<file path="src/rtl/str_next_renderer.sv">
// str_next_renderer: two-stage pixel reader for the "NEXT" label bitmap ROM.
// The raster coordinate is registered, turned into a ROM row address, and the
// returned ROM word is reduced to one registered on/off pixel. The label can be
// moved tear-free, magnified by a power of two, and blinked per frame.
//
// Stream semantics: pixel_v_i qualifies pixel_x_i/pixel_y_i in the same cycle.
// There is no back-pressure. The pipeline advances every cycle, and pixel_v_o is
// pixel_v_i delayed by exactly two cycles, aligned with pixel_o and in_region_o.
module str_next_renderer #(
  parameter int width_p        = 32,
  parameter int depth_p        = 256,
  parameter int glyphs_p       = 4,
  parameter int glyph_h_p      = 64,
  parameter int x_w_p          = 10,
  parameter int y_w_p          = 10,
  parameter int scale_lg_p     = 0,
  parameter int blink_frames_p = 30
) (
  input  logic                       clk_i,
  input  logic                       reset_n_i,
  input  logic [x_w_p-1:0]           origin_x_i,
  input  logic [y_w_p-1:0]           origin_y_i,
  input  logic                       origin_v_i,
  input  logic                       frame_start_i,
  input  logic                       blink_en_i,
  input  logic [x_w_p-1:0]           pixel_x_i,
  input  logic [y_w_p-1:0]           pixel_y_i,
  input  logic                       pixel_v_i,
  output logic [$clog2(depth_p)-1:0] rom_addr_o,
  input  logic [width_p-1:0]         rom_data_i,
  output logic                       pixel_v_o,
  output logic                       pixel_o,
  output logic                       in_region_o
);

  localparam int addr_w = $clog2(depth_p);
  localparam int col_w  = (width_p > 1) ? $clog2(width_p) : 1;
  localparam int cnt_w  = (blink_frames_p > 1) ? $clog2(blink_frames_p) : 1;
  localparam int unsigned box_w = (glyphs_p * width_p) << scale_lg_p;
  localparam int unsigned box_h = glyph_h_p << scale_lg_p;
  localparam logic [col_w-1:0] col_max  = col_w'(width_p - 1);
  localparam logic [cnt_w-1:0] cnt_last = cnt_w'(blink_frames_p - 1);

  // Active origin used for decode, plus a pending copy applied at frame start.
  logic [x_w_p-1:0] org_x, pend_x;
  logic [y_w_p-1:0] org_y, pend_y;
  logic             pend_v;

  // Blink state.
  logic [cnt_w-1:0] blink_cnt;
  logic             visible;

  // Stage-1 registers.
  logic [x_w_p-1:0] s1_x;
  logic [y_w_p-1:0] s1_y;
  logic             s1_v;

  // Stage-1 decode.
  logic [x_w_p:0]   rx;
  logic [y_w_p:0]   ry;
  logic [x_w_p-1:0] sx;
  logic [y_w_p-1:0] sy;
  logic [x_w_p-1:0] glyph;
  logic [col_w-1:0] col;
  logic             hit;
  logic             pix_bit;

  // Origin shadowing: a request made during the frame is held until frame start;
  // a request coinciding with frame start takes effect directly.
  always_ff @(posedge clk_i or negedge reset_n_i) begin
    if (!reset_n_i) begin
      org_x  <= '0;
      org_y  <= '0;
      pend_x <= '0;
      pend_y <= '0;
      pend_v <= 1'b0;
    end else if (origin_v_i && frame_start_i) begin
      org_x  <= origin_x_i;
      org_y  <= origin_y_i;
      pend_v <= 1'b0;
    end else if (origin_v_i) begin
      pend_x <= origin_x_i;
      pend_y <= origin_y_i;
      pend_v <= 1'b1;
    end else if (frame_start_i && pend_v) begin
      org_x  <= pend_x;
      org_y  <= pend_y;
      pend_v <= 1'b0;
    end
  end

  // Blink phase counter: toggles visibility every blink_frames_p frames while enabled.
  always_ff @(posedge clk_i or negedge reset_n_i) begin
    if (!reset_n_i) begin
      blink_cnt <= '0;
      visible   <= 1'b1;
    end else if (!blink_en_i) begin
      blink_cnt <= '0;
      visible   <= 1'b1;
    end else if (frame_start_i) begin
      if (blink_cnt == cnt_last) begin
        blink_cnt <= '0;
        visible   <= ~visible;
      end else begin
        blink_cnt <= blink_cnt + 1'b1;
      end
    end
  end

  // Stage 1: capture the raster coordinate.
  always_ff @(posedge clk_i or negedge reset_n_i) begin
    if (!reset_n_i) begin
      s1_x <= '0;
      s1_y <= '0;
      s1_v <= 1'b0;
    end else begin
      s1_x <= pixel_x_i;
      s1_y <= pixel_y_i;
      s1_v <= pixel_v_i;
    end
  end

  // Relative position, box test and ROM address; the top bit of rx/ry is the borrow.
  always_comb begin
    rx    = {1'b0, s1_x} - {1'b0, org_x};
    ry    = {1'b0, s1_y} - {1'b0, org_y};
    sx    = rx[x_w_p-1:0] >> scale_lg_p;
    sy    = ry[y_w_p-1:0] >> scale_lg_p;
    glyph = x_w_p'(sx / width_p);
    col   = col_w'(sx % width_p);
    hit   = s1_v && !rx[x_w_p] && !ry[y_w_p] &&
            (32'(rx[x_w_p-1:0]) < box_w) && (32'(ry[y_w_p-1:0]) < box_h);
    rom_addr_o = '0;
    if (hit) begin
      rom_addr_o = addr_w'(32'(glyph) * glyph_h_p + 32'(sy));
    end
    // Leftmost column is the ROM word MSB.
    pix_bit = rom_data_i[col_max - col];
  end

  // Stage 2: registered outputs; blink masks the pixel but not the region flag.
  always_ff @(posedge clk_i or negedge reset_n_i) begin
    if (!reset_n_i) begin
      pixel_o     <= 1'b0;
      in_region_o <= 1'b0;
      pixel_v_o   <= 1'b0;
    end else begin
      pixel_o     <= hit & pix_bit & visible;
      in_region_o <= hit;
      pixel_v_o   <= s1_v;
    end
  end

endmodule

</file>
<file path="config.mk">
export PLATFORM = ihp-sg13g2
export DESIGN_NAME = str_next_renderer
export DESIGN_NICKNAME = d
export VERILOG_FILES = /design/src/rtl/str_next_renderer.sv
export SDC_FILE = /design/constraint.sdc
export NUM_CORES = 1
export LEC_CHECK = 0
export BUFFER_PORTS_ARGS = -buffer_cell sg13g2_buf_4
export CELL_PAD_IN_SITES_DETAIL_PLACEMENT = 0
export CELL_PAD_IN_SITES_GLOBAL_PLACEMENT = 1
export CORE_MARGIN = 22
export CORE_UTILIZATION = 48
export CTS_CLUSTER_SIZE = 6
export DETAILED_ROUTE_END_ITERATION = 8
export HOLD_SLACK_MARGIN = 0.12
export PLACE_DENSITY_LB_ADDON = 0.2
export SKIP_CTS_REPAIR_TIMING = 1
export SLEW_MARGIN = 15
export SYNTH_ARGS = -nofsm -noshare
export SYNTH_HDL_FRONTEND = slang
export SYNTH_SLANG_ARGS = --single-unit
</file>
<file path="constraint.sdc">
create_clock -name clk_i -period 3.75 [get_ports clk_i]
set_clock_uncertainty 0.1 [all_clocks]
set_input_delay 0.75 -clock clk_i [delete_from_list [all_inputs] [get_ports clk_i]]
set_output_delay 0.75 -clock clk_i [all_outputs]
set_load 0.01 [all_outputs]
</file>
# Yosys cells after proc, flatten, opt, wreduce, memory -nomap -nowiden
# Index checks and enable logic that the tools add are counted.
[word_totals]
regBits = 71
input_bits = 78
out_inout_bits = 11
word_cells = 60
[op_classes]
n_addsub = 5
order_cmp = 3
eq_ne = 4
n_mux = 18
bitwise_logic = 4
n_reduce_logical = 13
[ops]
columns = ["op", "n"]
rows = [
  ["2-to-1 mux 10 bit", 6],
  ["subtractor 10 x 10 -> 11 bit", 2],
  ["2-to-1 mux 5 bit", 3],
  ["less-than comparator 10 x 7 -> 1 bit (second input constant)", 1],
  ["less-than comparator 10 x 8 -> 1 bit (second input constant)", 1],
  ["adder 8 bit", 1],
  ["2-to-1 mux 8 bit", 1],
  ["2-to-1 mux 1 bit", 7],
  ["logical AND 1 bit", 6],
  ["less-than comparator 5 x 6 -> 1 bit (second input constant)", 1],
  ["AND reduction 2 bit", 3],
  ["adder 5 x 1 -> 5 bit (second input constant)", 1],
  ["binary-select mux 1 bit (select 5 bit)", 1],
  ["equality test 5 bit (second input constant)", 1],
  ["subtractor 5 bit (first input constant)", 1],
  ["inequality test 2 x 1 -> 1 bit (second input constant)", 2],
  ["nonzero test 3 bit", 1],
  ["bitwise AND 1 bit", 2],
  ["zero test 1 bit", 2],
  ["inequality test 2 bit (second input constant)", 1],
  ["inverter 1 bit", 2],
  ["nonzero test 2 bit", 1],
]

# Logic depth before layout (Yosys ltp)
# Gate-level depths: netlist (run 1).
[logic_depth]
depth_word = 8
mapped_depth = 10
ltp_nobuf = 8

# Worst setup path before layout (run 1)
# OpenSTA, ideal clock, no wires.
[synth_timing]
kind = "reg2out"
startpoint = "register org_y[1]"
endpoint = "output port rom_addr_o[0]"
arrival_ns = 1.387
required_ns = 2.900
path_slack_ns = 1.513
path_stages_with_launch = 10
path_buffers = 1
path_cell_list = "dfrbpq_1 > nor2b_2 > a221oi_1 > nand4_1 > nand4_1 > a21oi_1 > nor4_2 > nand4_1 > buf_4 > nor3_1"
[synth_between]
elab_chain_cells = 6
elab_cells_between_ends = 7
cone_classes = "1 x add/sub; 1 x order compare; 1 x mux; 4 x reduce/logical"
[synth_lines]
columns = ["item", "line", "source"]
rows = [
  ["from (decl)", "46", "logic [y_w_p-1:0] org_y, pend_y;"],
  ["from (signal assigned)", "79", "org_y <= origin_y_i;"],
  ["from (signal assigned)", "87", "org_y <= pend_y;"],
  ["subtractor 10 x 10 -> 11 bit *", "126", "ry = {1'b0, s1_y} - {1'b0, org_y};"],
  ["branches (longest 3 deep; another with less-than comparator 10 x 7 -> 1 bit)", "-", ""],
  ["logical AND 1 bit *", "132", "(32'(rx[x_w_p-1:0]) < box_w) && (32'(ry[y_w_p-1:0]) < box_h);"],
  ["2-to-1 mux 8 bit *", "134", "if (hit) begin"],
  ["to (decl)", "29", "output logic [$clog2(depth_p)-1:0] rom_addr_o,"],
]
# Mark *: on every way between the ends.

# Worst setup path in the final report (run 1)
[layout_timing]
startpoint = "register org_y[1]"
endpoint = "output port rom_addr_o[2]"
[layout_between]
elab_chain_cells = 6
elab_cells_between_ends = 8
cone_classes = "2 x add/sub; 1 x order compare; 1 x mux; 4 x reduce/logical"
[layout_lines]
columns = ["item", "line"]
rows = [
  ["subtractor 10 x 10 -> 11 bit *", "126"],
  ["branches (longest 4 deep; another with less-than comparator 10 x 7 -> 1 bit)", "-"],
  ["2-to-1 mux 8 bit *", "134"],
]
# Marked as above.

==> flow_summary.yaml, run 1 <==
power_and_ir_drop:
  clock_power_share: 0.259
  ir_worst_vdd_v: 0.00212
  combPwrFrac: 0.187
  leakage_uw: 0.427
  p_sw_uw: 411
  p_int_uw: 1650
  seq_power_share: 0.554
  p_per_area_mw_per_mm2: 227
  switching_share: 0.199
die:
  die_w_um: 168
  die_area_mm2: 0.0281
  design.core.area_mm2: 0.0149
  nWellTaps: 0
  start_util: 0.491
  io_pins: 89
  rows: 32
  die_h_um: 168
clock_tree:
  cts_tree: "done"
  htreeDepth: 4
  cts_sinks: 71
  clockBufferDepth: 2
  clk_latency_ns: 0.33
  cts_buffers: 17
  path_clk_slew_ns: 0.03
  clockRootBuffer: "buf_4"
global_routing:
  antenna_found_initial: 0
  grt_pass1_wl_mm: 22.4
  grt_usage: 0.0705
  grt_overflow_total: 0
  grt_max_degree: 17
  grt_pass1_vias: 3560
timing:
  rsz0062_at_grt: "no"
  fmax_mhz: 327
  fin_crit_sh: 0.816
  maxSlewHeadroom: 0.692
  setup_violations: 0
  slew_viol_final: 0
  hold_viol: 0
  fanout_violations: 1
  finalSetupTns_ns: 0
  period_needed_ns: 3.06
  timing_worst_slew_pin_value_ns: 0.772
worst_setup_path:
  worstPathCellList: "nor2b_2 > a221oi_1 > nand4_1 > nand4_1 > a21oi_1 > nor4_2 > nand4_1 > buf_1 > nor3_1 > buf_4"
  crit_arrival_ns: 2.21
  cp-start-kind: "flop"
  slowest_stage: "nand4_1"
  critPathMostFrequentCell: "nand4_1"
  critPathCaptureType: "primary output"
  worst-setup-path-type: "flop to primary output"
  crit_family: "simple AND/OR/NAND/NOR gates"
  max_stage_delay_ns: 0.28
  crit_buf_inv: 2
  cp.required_ns: 2.90
  cp_max_fo: 7
yosys:
  synth_seq_cells: 71
  ys_seq_area_frac: 0.475
  synthDominantCellAreaShare: 0.475
  synth_nets: 510
  syn_inst: 432
  post_synth_num_cell_types: 32
  syn_area_per_cell_um2: 16.9
  yosysTopAreaCell: "dfrbpq_1"
  ys_top_cells_by_area: "dfrbpq_1 (48%), a22oi_1 (6.5%), mux2_1 (5.5%), mux4_1 (5.2%), inv_1 (4.2%)"
  netlist_area_mm2: 0.00732
  synth_warnings: 1
finish:
  multi_input_area_mm2: 0.00336
  syn2layout_area_growth_pct: 24.0
  seq_area_mm2: 0.00348
  nets: 626
  design_area_mm2: 0.00908
  nFillCells: 789
  diodes: 0
  final_layout_size_suffix_gt1_frac: 0.207
  layout_commonest_cell: "buf_4"
  final_cell_mix: "buf_4 (89), dfrbpq_1 (71), inv_1 (66)"
routing:
  drt_iter0_drc: 107
  routedWlPerCell_um: 25.3
  first_pass_iters: 4
  dr_total_vias: 3262
  vias_per_cell: 5.88
  wirelength_mm: 14.0
  remaining_drc_errors: 0
  ant_nets: 0
outcome:
  status: "finished, violations left"
  violations: "fanout limit"
place:
  dpl-instance-area_mm2: 0.00864
  dp_hpwl_mm: 11.4
  portBuffers: 88
  gp_congestion: 0.506
job:
  drv_cap: 0
hold_path:
  hold_class: "flop to flop"
power by group through the flow:
stage / logic [uW] / registers (uW) / clock network (uW)
2_1_floorplan: 285 / 1140 / 0
3_3_place_gp: 382 / 1150 / 0
3_5_place_dp: 388 / 1150 / 0
4_1_cts: 390 / 1140 / 548
5_1_grt: 426 / 1150 / 579
6_report: 386 / 1140 / 534
kinds of logic (layout without fill, tap and decap cells):
family                    Yosys count  after routing  synth area share
and+or+nand+nor                   133            133             0.164
AOI/OAI and AO/OA                  91             91             0.134
buffers and inverters              77            200            0.0654
DFF                                71             71             0.475
muxes                              32             32             0.107
xor gates and xnor gates           28             28            0.0555
metrics by stage:
step / hold slack (ns) / setup slack, ns / util / cells / power, uW
after floorplan: 0.0940 / 1.51 / - / 432 / 1420
after global placement: 0.101 / 1.12 / 0.579 / 529 / 1530
after detailed placement: 0.107 / 1.03 / 0.579 / 529 / 1540
after CTS: 0.116 / 0.673 / 0.609 / 555 / 2080
after global routing: 0.121 / 0.494 / 0.609 / 555 / 2150
final: 0.115 / 0.689 / 0.609 / 555 / 2060
final cells by class:
type,instances,share of cell area
clock buffers,17,0.0432
clock inverters,9,0.00539
inverters,57,0.0342
multi-input cells,284,0.370
flip-flops and latches,71,0.383
repair buffers,117,0.164
synthesized netlist by cell type (all sizes together):
| cell | count |
|---|---|
| and4 | 1 |
| mux2 | 22 |
| inv | 57 |
| or2 | 3 |
| and3 | 3 |
| nor4 | 2 |
| nor3 | 12 |
| nor2b | 36 |
| dfrbpq | 71 |
| nand2 | 19 |
| nand4 | 4 |
| xor2 | 8 |
| a22oi | 44 |
| nand2b | 17 |
| xnor2 | 20 |
| and2 | 9 |
| nor2 | 17 |
| a21o | 5 |
| a221oi | 7 |
| buf | 20 |
| mux4 | 10 |
| a21oi | 11 |
| nand3 | 10 |
| o21ai | 24 |
flip-flops by register name, summed over array words and instances, names as in the netlist:
signal / flops
pixel_o: 1
org_x: 10
pend_x: 10
visible: 1
org_y: 10
in_region_o: 1
s1_y: 10
pixel_v_o: 1
s1_x: 10
pend_v: 1
pend_y: 10
blink_cnt: 5
s1_v: 1
metal layers:
layer	routed length, um	up-vias	GRT usage
Metal2	7890	1453	0.178
Metal5	0	-	0
Metal1	-	1788	-
Metal4	126	0	0
Metal3	6000	21	0.112
path summary, 6_finish.rpt:
path / to / slack, ns / from / depth (start not counted)
max in group asynchronous: s1_x[4] / 2.37 / reset_n_i / 4
max: rom_addr_o[2] / 0.69 / org_y[1] / 10
min: pixel_v_o / 0.12 / s1_v / 0
min reg2reg: pixel_v_o / 0.12 / s1_v / 0
min in group asynchronous: pend_y[1] / 0.52 / reset_n_i / 1
max reg2reg: pixel_o / 1.79 / org_y[1] / 9
Note: power is estimated with default switching activity, not from simulation.
==> run 2: changes to the inputs <==
- ABC_AREA: not set -> 1
- CORE_UTILIZATION: 48 -> 39
- clock period: 3.75 -> 2.8 ns (I/O delays scaled with it)
==> run 2 against run 1 <==
The flow still finishes with violations (fanout limit). Final area shrank 1.5%. Count of clock-buffer cells in the layout did not move. Highest routed layer unchanged. Sequential power rose by 36%. Largest power group unchanged. Combinational power grew 48%. Sequential share of layout area up 0.60 points. Wire length is 5.3% lower. Via count fell by 1.7%. Register-to-register slack got worse by 0.90 ns. Largest cell class unchanged. Utilization shrank 11 points.
==> flow_summary.yaml, run 2 <==
timing:
  setup_ws_ns: 0.207
  period_needed_ns: 2.59
  maxSlewHeadroom: 0.890
  fmax_mhz: 386
  hold_viol: 0
  fin_crit_sh: 0.926
  fanout_violations: 1
  slew_viol_final: 0
  timing_worst_slew_pin_value_ns: 0.275
  whs_ns: 0.116
  setup_violations: 0
routing:
  wirelength_mm: 13.3
  routedWlPerCell_um: 21.7
  first_pass_iters: 4
  remaining_drc_errors: 0
  drt_iter0_drc: 75
  vias_per_cell: 5.25
  ant_nets: 0
  dr_total_vias: 3208
die:
  design.core.area_mm2: 0.0178
  rows: 35
  nWellTaps: 0
  start_util: 0.399
  die_w_um: 179
  die_area_mm2: 0.0320
  die_h_um: 179
  io_pins: 89
yosys:
  syn_area_per_cell_um2: 14.9
  yosys.area_share.simple: 0.228
  ys_top_cells_by_count: "nand2_1 (95), o21ai_1 (73), dfrbpq_1 (71), inv_1 (53), a21oi_1 (26)"
  synthDominantCellAreaShare: 0.491
  ys_seq_area_frac: 0.491
  syn_inst: 477
  synth_warnings: 1
  synth_comb_area_leader: "simple AND/OR/NAND/NOR gates"
  synthMuxAreaShare: 0.0230
  yosysTopAreaCell: "dfrbpq_1"
  synth_most_common_cell: "nand2_1"
  synthFlopType: "dfrbpq_1"
  synth_seq_cells: 71
  ys_top_cells_by_area: "dfrbpq_1 (49%), nand2_1 (9.7%), o21ai_1 (9.3%), inv_1 (4.1%), a21oi_1 (3.3%)"
  post_synth_num_cell_types: 26
  synth_xor_area_frac: 0.0573
  synth_compound_area_frac: 0.135
  netlist_area_mm2: 0.00709
  synth_nets: 555
worst_setup_path:
  crit_arrival_ns: 1.93
  crit_buf_inv: 3
  cp_max_fo: 3
  slowest_stage: "dfrbpq_2"
  crit_family: "simple AND/OR/NAND/NOR gates"
  cp-start-kind: "flop"
  max_stage_delay_ns: 0.20
  worst-setup-path-type: "flop to primary output"
  cp.required_ns: 2.14
  worstPathCellList: "inv_4 > nor2_2 > o21ai_1 > nand2_1 > nand2_2 > nand2_2 > nand3_1 > nand3_1 > nand2_2 > nand2_2 > xor2_1 > nor2b_1 > nand2_1 > nor2b_2 > nand2_2 > buf_1 > nor2b_2 > buf_4"
  critPathMostFrequentCell: "nand2_2"
  critPathCaptureType: "primary output"
power_and_ir_drop:
  leakage_uw: 0.605
  ir_worst_vdd_v: 0.00455
  switching_share: 0.215
  p_int_uw: 2240
  clock_power_share: 0.255
  p_per_area_mw_per_mm2: 319
  combPwrFrac: 0.201
  seq_power_share: 0.544
  p_sw_uw: 613
clock_tree:
  clockRootBuffer: "buf_4"
  cts_sinks: 71
  clk_latency_ns: 0.33
  cts_buffers: 17
  clockBufferDepth: 2
  path_clk_slew_ns: 0.03
  htreeDepth: 4
  cts_tree: "done"
place:
  dp_hpwl_mm: 10.8
  dpl-instance-area_mm2: 0.00847
  portBuffers: 88
  gp_congestion: 0.536
  pre_cts_ws_ns: 0.342
  post-place-cells: 581
finish:
  design_area_mm2: 0.00894
  syn2layout_area_growth_pct: 26.2
  fin_util: 0.503
  final_cell_mix: "nand2_1 (95), buf_4 (90), o21ai_1 (73)"
  diodes: 0
  nets: 682
  final_layout_size_suffix_gt1_frac: 0.244
  layout_commonest_cell: "nand2_1"
  final_cells: 611
global_routing:
  antenna_found_initial: 0
  grt_util_metal2: 0.142
  use_metal3: 0.0953
  grt_overflow_total: 0
  grt_pass1_wl_mm: 20.9
  top_usage_layer: "Metal2"
  grt_usage: 0.0583
  grt_max_degree: 17
  grt_pass1_vias: 3440
  grt_use_metal4: 0.00130
job:
  drv_cap: 0
outcome:
  violations: "fanout limit"
  status: "finished, violations left"
hold_path:
  hold_class: "flop to flop"
run 2: cell types whose count changed in the layout (fill, tap and decap cells not counted), moves of 13 or more:
cell     before  now
a21oi_1       8   26
a22oi_1      44    4
mux2_1       22    9
o21ai_1      24   73
nand2_1      19   95
nor2b_1      33   16
nand2_2       0   19
run 2: worst reg2reg max path: stages, from the launching register on:
cell and delay, ns:
dfrbpq_1 0.22, xnor2_1 0.24, buf_1 0.18, buf_1 0.18, buf_1 0.19, mux2_1 0.14, nand2_1 0.05, o21ai_1 0.04
nand2_1 0.06, o21ai_1 0.05, a21oi_1 0.08, a21oi_1 0.13, nor2b_2 0.14
run 2: worst paths after layout:
kind / startpoint / to / slack, ns / depth (start not counted)
max in group asynchronous: reset_n_i / org_x[3] / 1.55 / 4
hold / removal: s1_v / pixel_v_o / 0.12 / 0
hold reg to reg: s1_v / pixel_v_o / 0.12 / 0
setup / recovery: org_y[0] / rom_addr_o[6] / 0.21 / 18
setup reg to reg: org_x[0] / pixel_o / 0.89 / 12
min in group asynchronous: reset_n_i / s1_y[4] / 0.34 / 1
run 2: per-layer routing:
metal | wire length, um | vias up
Metal1 | - | 1838
Metal2 | 7200 | 1356
Metal3 | 6000 | 14
Metal4 | 70 | 0
Metal5 | 0 | -
run 2: final cells by class:
| type | instances | area, um^2 |
|---|---|---|
| Inverter | 58 | 336 |
| Clock inverter | 9 | 49.0 |
| Multi-Input combinational cell | 332 | 3140 |
| Timing Repair Buffer | 124 | 1550 |
| Sequential cell | 71 | 3480 |
| Clock buffer | 17 | 392 |
| Fill cell | 1066 | 8840 |
run 2: power groups by stage:
stage          combinational [uW]  sequential [uW]  clock [uW]
2_1_floorplan                 421             1550           0
3_3_place_gp                  566             1560           0
3_5_place_dp                  572             1560           0
4_1_cts                       576             1550         745
5_1_grt                       642             1560         786
6_report                      573             1550         726
run 2: per-stage QoR:
stage          TNS (ns)  power, uW
2_1_floorplan         0       1970
3_3_place_gp          0       2130
3_5_place_dp          0       2140
4_1_cts          -0.108       2870
5_1_grt         -0.0484       2990
6_report              0       2850
run 2: kinds of logic (layout without fill, tap and decap cells):
kind of cell,Yosys count,in the layout
and+or+nand+nor,191,191
AOI/OAI and AO/OA,104,104
buffers and inverters,74,208
DFF,71,71
xor gates and xnor gates,28,28
muxes,9,9
==> run 3: changes to the inputs <==
--- a/config.mk
+++ b/config.mk
@@ -10,8 +10,10 @@
 export CELL_PAD_IN_SITES_DETAIL_PLACEMENT = 0
 export CELL_PAD_IN_SITES_GLOBAL_PLACEMENT = 1
+export CORE_ASPECT_RATIO = 0.75
 export CORE_MARGIN = 22
 export CORE_UTILIZATION = 39
 export CTS_CLUSTER_SIZE = 6
 export DETAILED_ROUTE_END_ITERATION = 8
+export GPL_TIMING_DRIVEN = 0
 export HOLD_SLACK_MARGIN = 0.12
 export PLACE_DENSITY_LB_ADDON = 0.2
==> constraint.sdc (replaced) <==
create_clock -name clk_i -period 2.8 [get_ports clk_i]
set_clock_uncertainty 0.1 [all_clocks]
set_input_delay 0.14 -clock clk_i [delete_from_list [all_inputs] [get_ports clk_i]]
set_output_delay 0.14 -clock clk_i [all_outputs]
set_load 0.01 [all_outputs]
==> run 3 against run 2 <==
The flow still finishes with violations (fanout limit). Via count is 8.4% higher. Sequential power hardly changed. Die area is 0.39% higher. Wire length is 14% higher. Final area is 13% higher. Maximum frequency is 7.0% higher. Combinational power is 9.8% higher. Critical path type unchanged. Largest cell class unchanged.
==> flow_summary.yaml, run 3 (synthesis results as in run 2) <==
place:
  portBuffers: 88
  dp_hpwl_mm: 12.1
  gp_congestion: 0.503
die:
  nWellTaps: 0
  design.core.area_mm2: 0.0176
  die_area_mm2: 0.0321
  die_w_um: 200
  io_pins: 89
  rows: 30
  die_h_um: 161
  start_util: 0.402
finish:
  nFillCells: 952
  multi_input_area_mm2: 0.00314
  layout_commonest_cell: "nand2_1"
  nets: 738
  syn2layout_area_growth_pct: 43.2
  final_cell_mix: "nand2_1 (95), buf_4 (88), o21ai_1 (73)"
  diodes: 0
  final_layout_size_suffix_gt1_frac: 0.222
  fin_util: 0.576
  seq_area_mm2: 0.00348
timing:
  rsz0062_at_grt: "no"
  fin_crit_sh: 0.866
  period_needed_ns: 2.42
  slew_viol_final: 0
  finalSetupTns_ns: 0
  hold_viol: 0
  fmax_mhz: 413
  timing_worst_slew_pin_value_ns: 0.325
  maxSlewHeadroom: 0.870
  setup_violations: 0
  fanout_violations: 1
routing:
  ant_nets: 0
  wl_metal2_mm: 8.04
  wirelength_mm: 15.2
  metal3WireLength_mm: 7.05
  dr.max_layer_used: "Metal5"
  remaining_drc_errors: 0
  vias_per_cell: 5.22
  first_pass_iters: 4
  routedWlPerCell_um: 22.7
  dr_total_vias: 3479
  drt_iter0_drc: 73
  wl_metal4_um: 54
worst_setup_path:
  crit_family: "simple AND/OR/NAND/NOR gates"
  crit_buf_inv: 4
  worst-setup-path-type: "flop to primary output"
  critPathMostFrequentCell: "nand2_2"
  max_stage_delay_ns: 0.23
  cp.required_ns: 2.56
  cp-start-kind: "flop"
  critPathCaptureType: "primary output"
  crit_arrival_ns: 2.18
  worstPathCellList: "inv_4 > nor2_2 > o21ai_1 > nand2_1 > nand2_2 > nand2_2 > nand2_2 > nand2_2 > nand2b_2 > xor2_1 > nand2_1 > a21oi_1 > nand3_1 > nor2_2 > nand2_2 > buf_8 > buf_1 > nor2b_2 > buf_4"
  cp_max_fo: 8
  slowest_stage: "buf_1"
global_routing:
  grt_usage: 0.0642
  grt_pass1_vias: 3663
  grt_overflow_total: 0
  grt_max_degree: 17
  antenna_found_initial: 0
  grt_pass1_wl_mm: 23.1
clock_tree:
  clockBufferDepth: 2
  cts_tree: "done"
  cts_sinks: 71
  clk_latency_ns: 0.29
  cts_buffers: 17
  clockRootBuffer: "buf_8"
  htreeDepth: 4
  path_clk_slew_ns: 0.03
power_and_ir_drop:
  p_per_area_mw_per_mm2: 336
  ir_worst_vdd_v: 0.00586
  total_power_uw: 3410
  leakage_uw: 0.555
outcome:
  status: "finished, violations left"
  violations: "fanout limit"
job:
  drv_cap: 0
hold_path:
  hold_class: "input pin to asynchronous set/reset pin"
run 3: cell types whose count changed in the layout (fill, tap and decap cells not counted):
| cell | previous run | this run |
|---|---|---|
| buf_1 | 33 | 41 |
| buf_16 | 0 | 16 |
| buf_4 | 90 | 88 |
| buf_8 | 16 | 2 |
| dfrbpq_1 | 70 | 71 |
| dfrbpq_2 | 1 | 0 |
| dlygate4sd3_1 | 0 | 48 |
run 3: cell type report:
cell class / count / area share
Buffer: 16 / 0.0134
Clock buffer: 17 / 0.0738
Clock inverter: 9 / 0.00483
Inverter: 58 / 0.0331
Multi-Input combinational cell: 332 / 0.309
Sequential cell: 71 / 0.343
Timing Repair Buffer: 164 / 0.223
run 3: routing by layer:
| layer | global-route usage | vias up |
|---|---|---|
| Metal4 | 0 | 3 |
| Metal2 | 0.145 | 1507 |
| Metal1 | - | 1948 |
| Metal5 | 0 | - |
| Metal3 | 0.115 | 21 |
run 3: path summary, 6_finish.rpt:
kind / cells after the start / start / slack [ns] / to
max: 19 / org_y[0] / 0.38 / rom_addr_o[5]
min: 2 / reset_n_i / 0.14 / s1_x[6]
max reg2reg: 18 / org_y[0] / 0.84 / in_region_o
min reg2reg: 2 / pend_x[6] / 0.19 / pend_x[6]
max in group asynchronous: 5 / reset_n_i / 1.65 / org_y[1]
min in group clk_i: 2 / pend_x[6] / 0.19 / pend_x[6]
run 3: stage by stage:
| step | area, um^2 | setup WS [ns] | hold WS [ns] | instances |
|---|---|---|---|---|
| 6_report | 10200 | 0.376 | 0.136 | 667 |
| 5_1_grt | 10200 | 0.113 | 0.134 | 667 |
| 4_1_cts | 9370 | 0.323 | -0.183 | 619 |
| 3_5_place_dp | 8570 | 0.642 | 0.104 | 593 |
| 3_3_place_gp | 8370 | 0.898 | 0.0971 | 565 |
| 2_1_floorplan | 7090 | 1.23 | 0.0722 | 477 |
run 3: worst register-to-register path, stage delays in order (launching register included):
cell	delay (ns)
dfrbpq_1	0.20
inv_4	0.03
nor2_2	0.04
o21ai_1	0.14
nand2_1	0.09
nand2_2	0.05
nand2_2	0.06
nand2_2	0.05
nand2_2	0.05
nand2b_2	0.04
xor2_1	0.21
nand2_1	0.09
a21oi_1	0.09
nand3_1	0.11
nor2_2	0.07
nand2_2	0.06
buf_8	0.08
buf_1	0.23
inv_2	0.05
run 3: power breakdown:
part,internal (uW),switching (uW)
Sequential,1510,48.0
Clock,863,360
Combinational,334,295
Total,2700,703
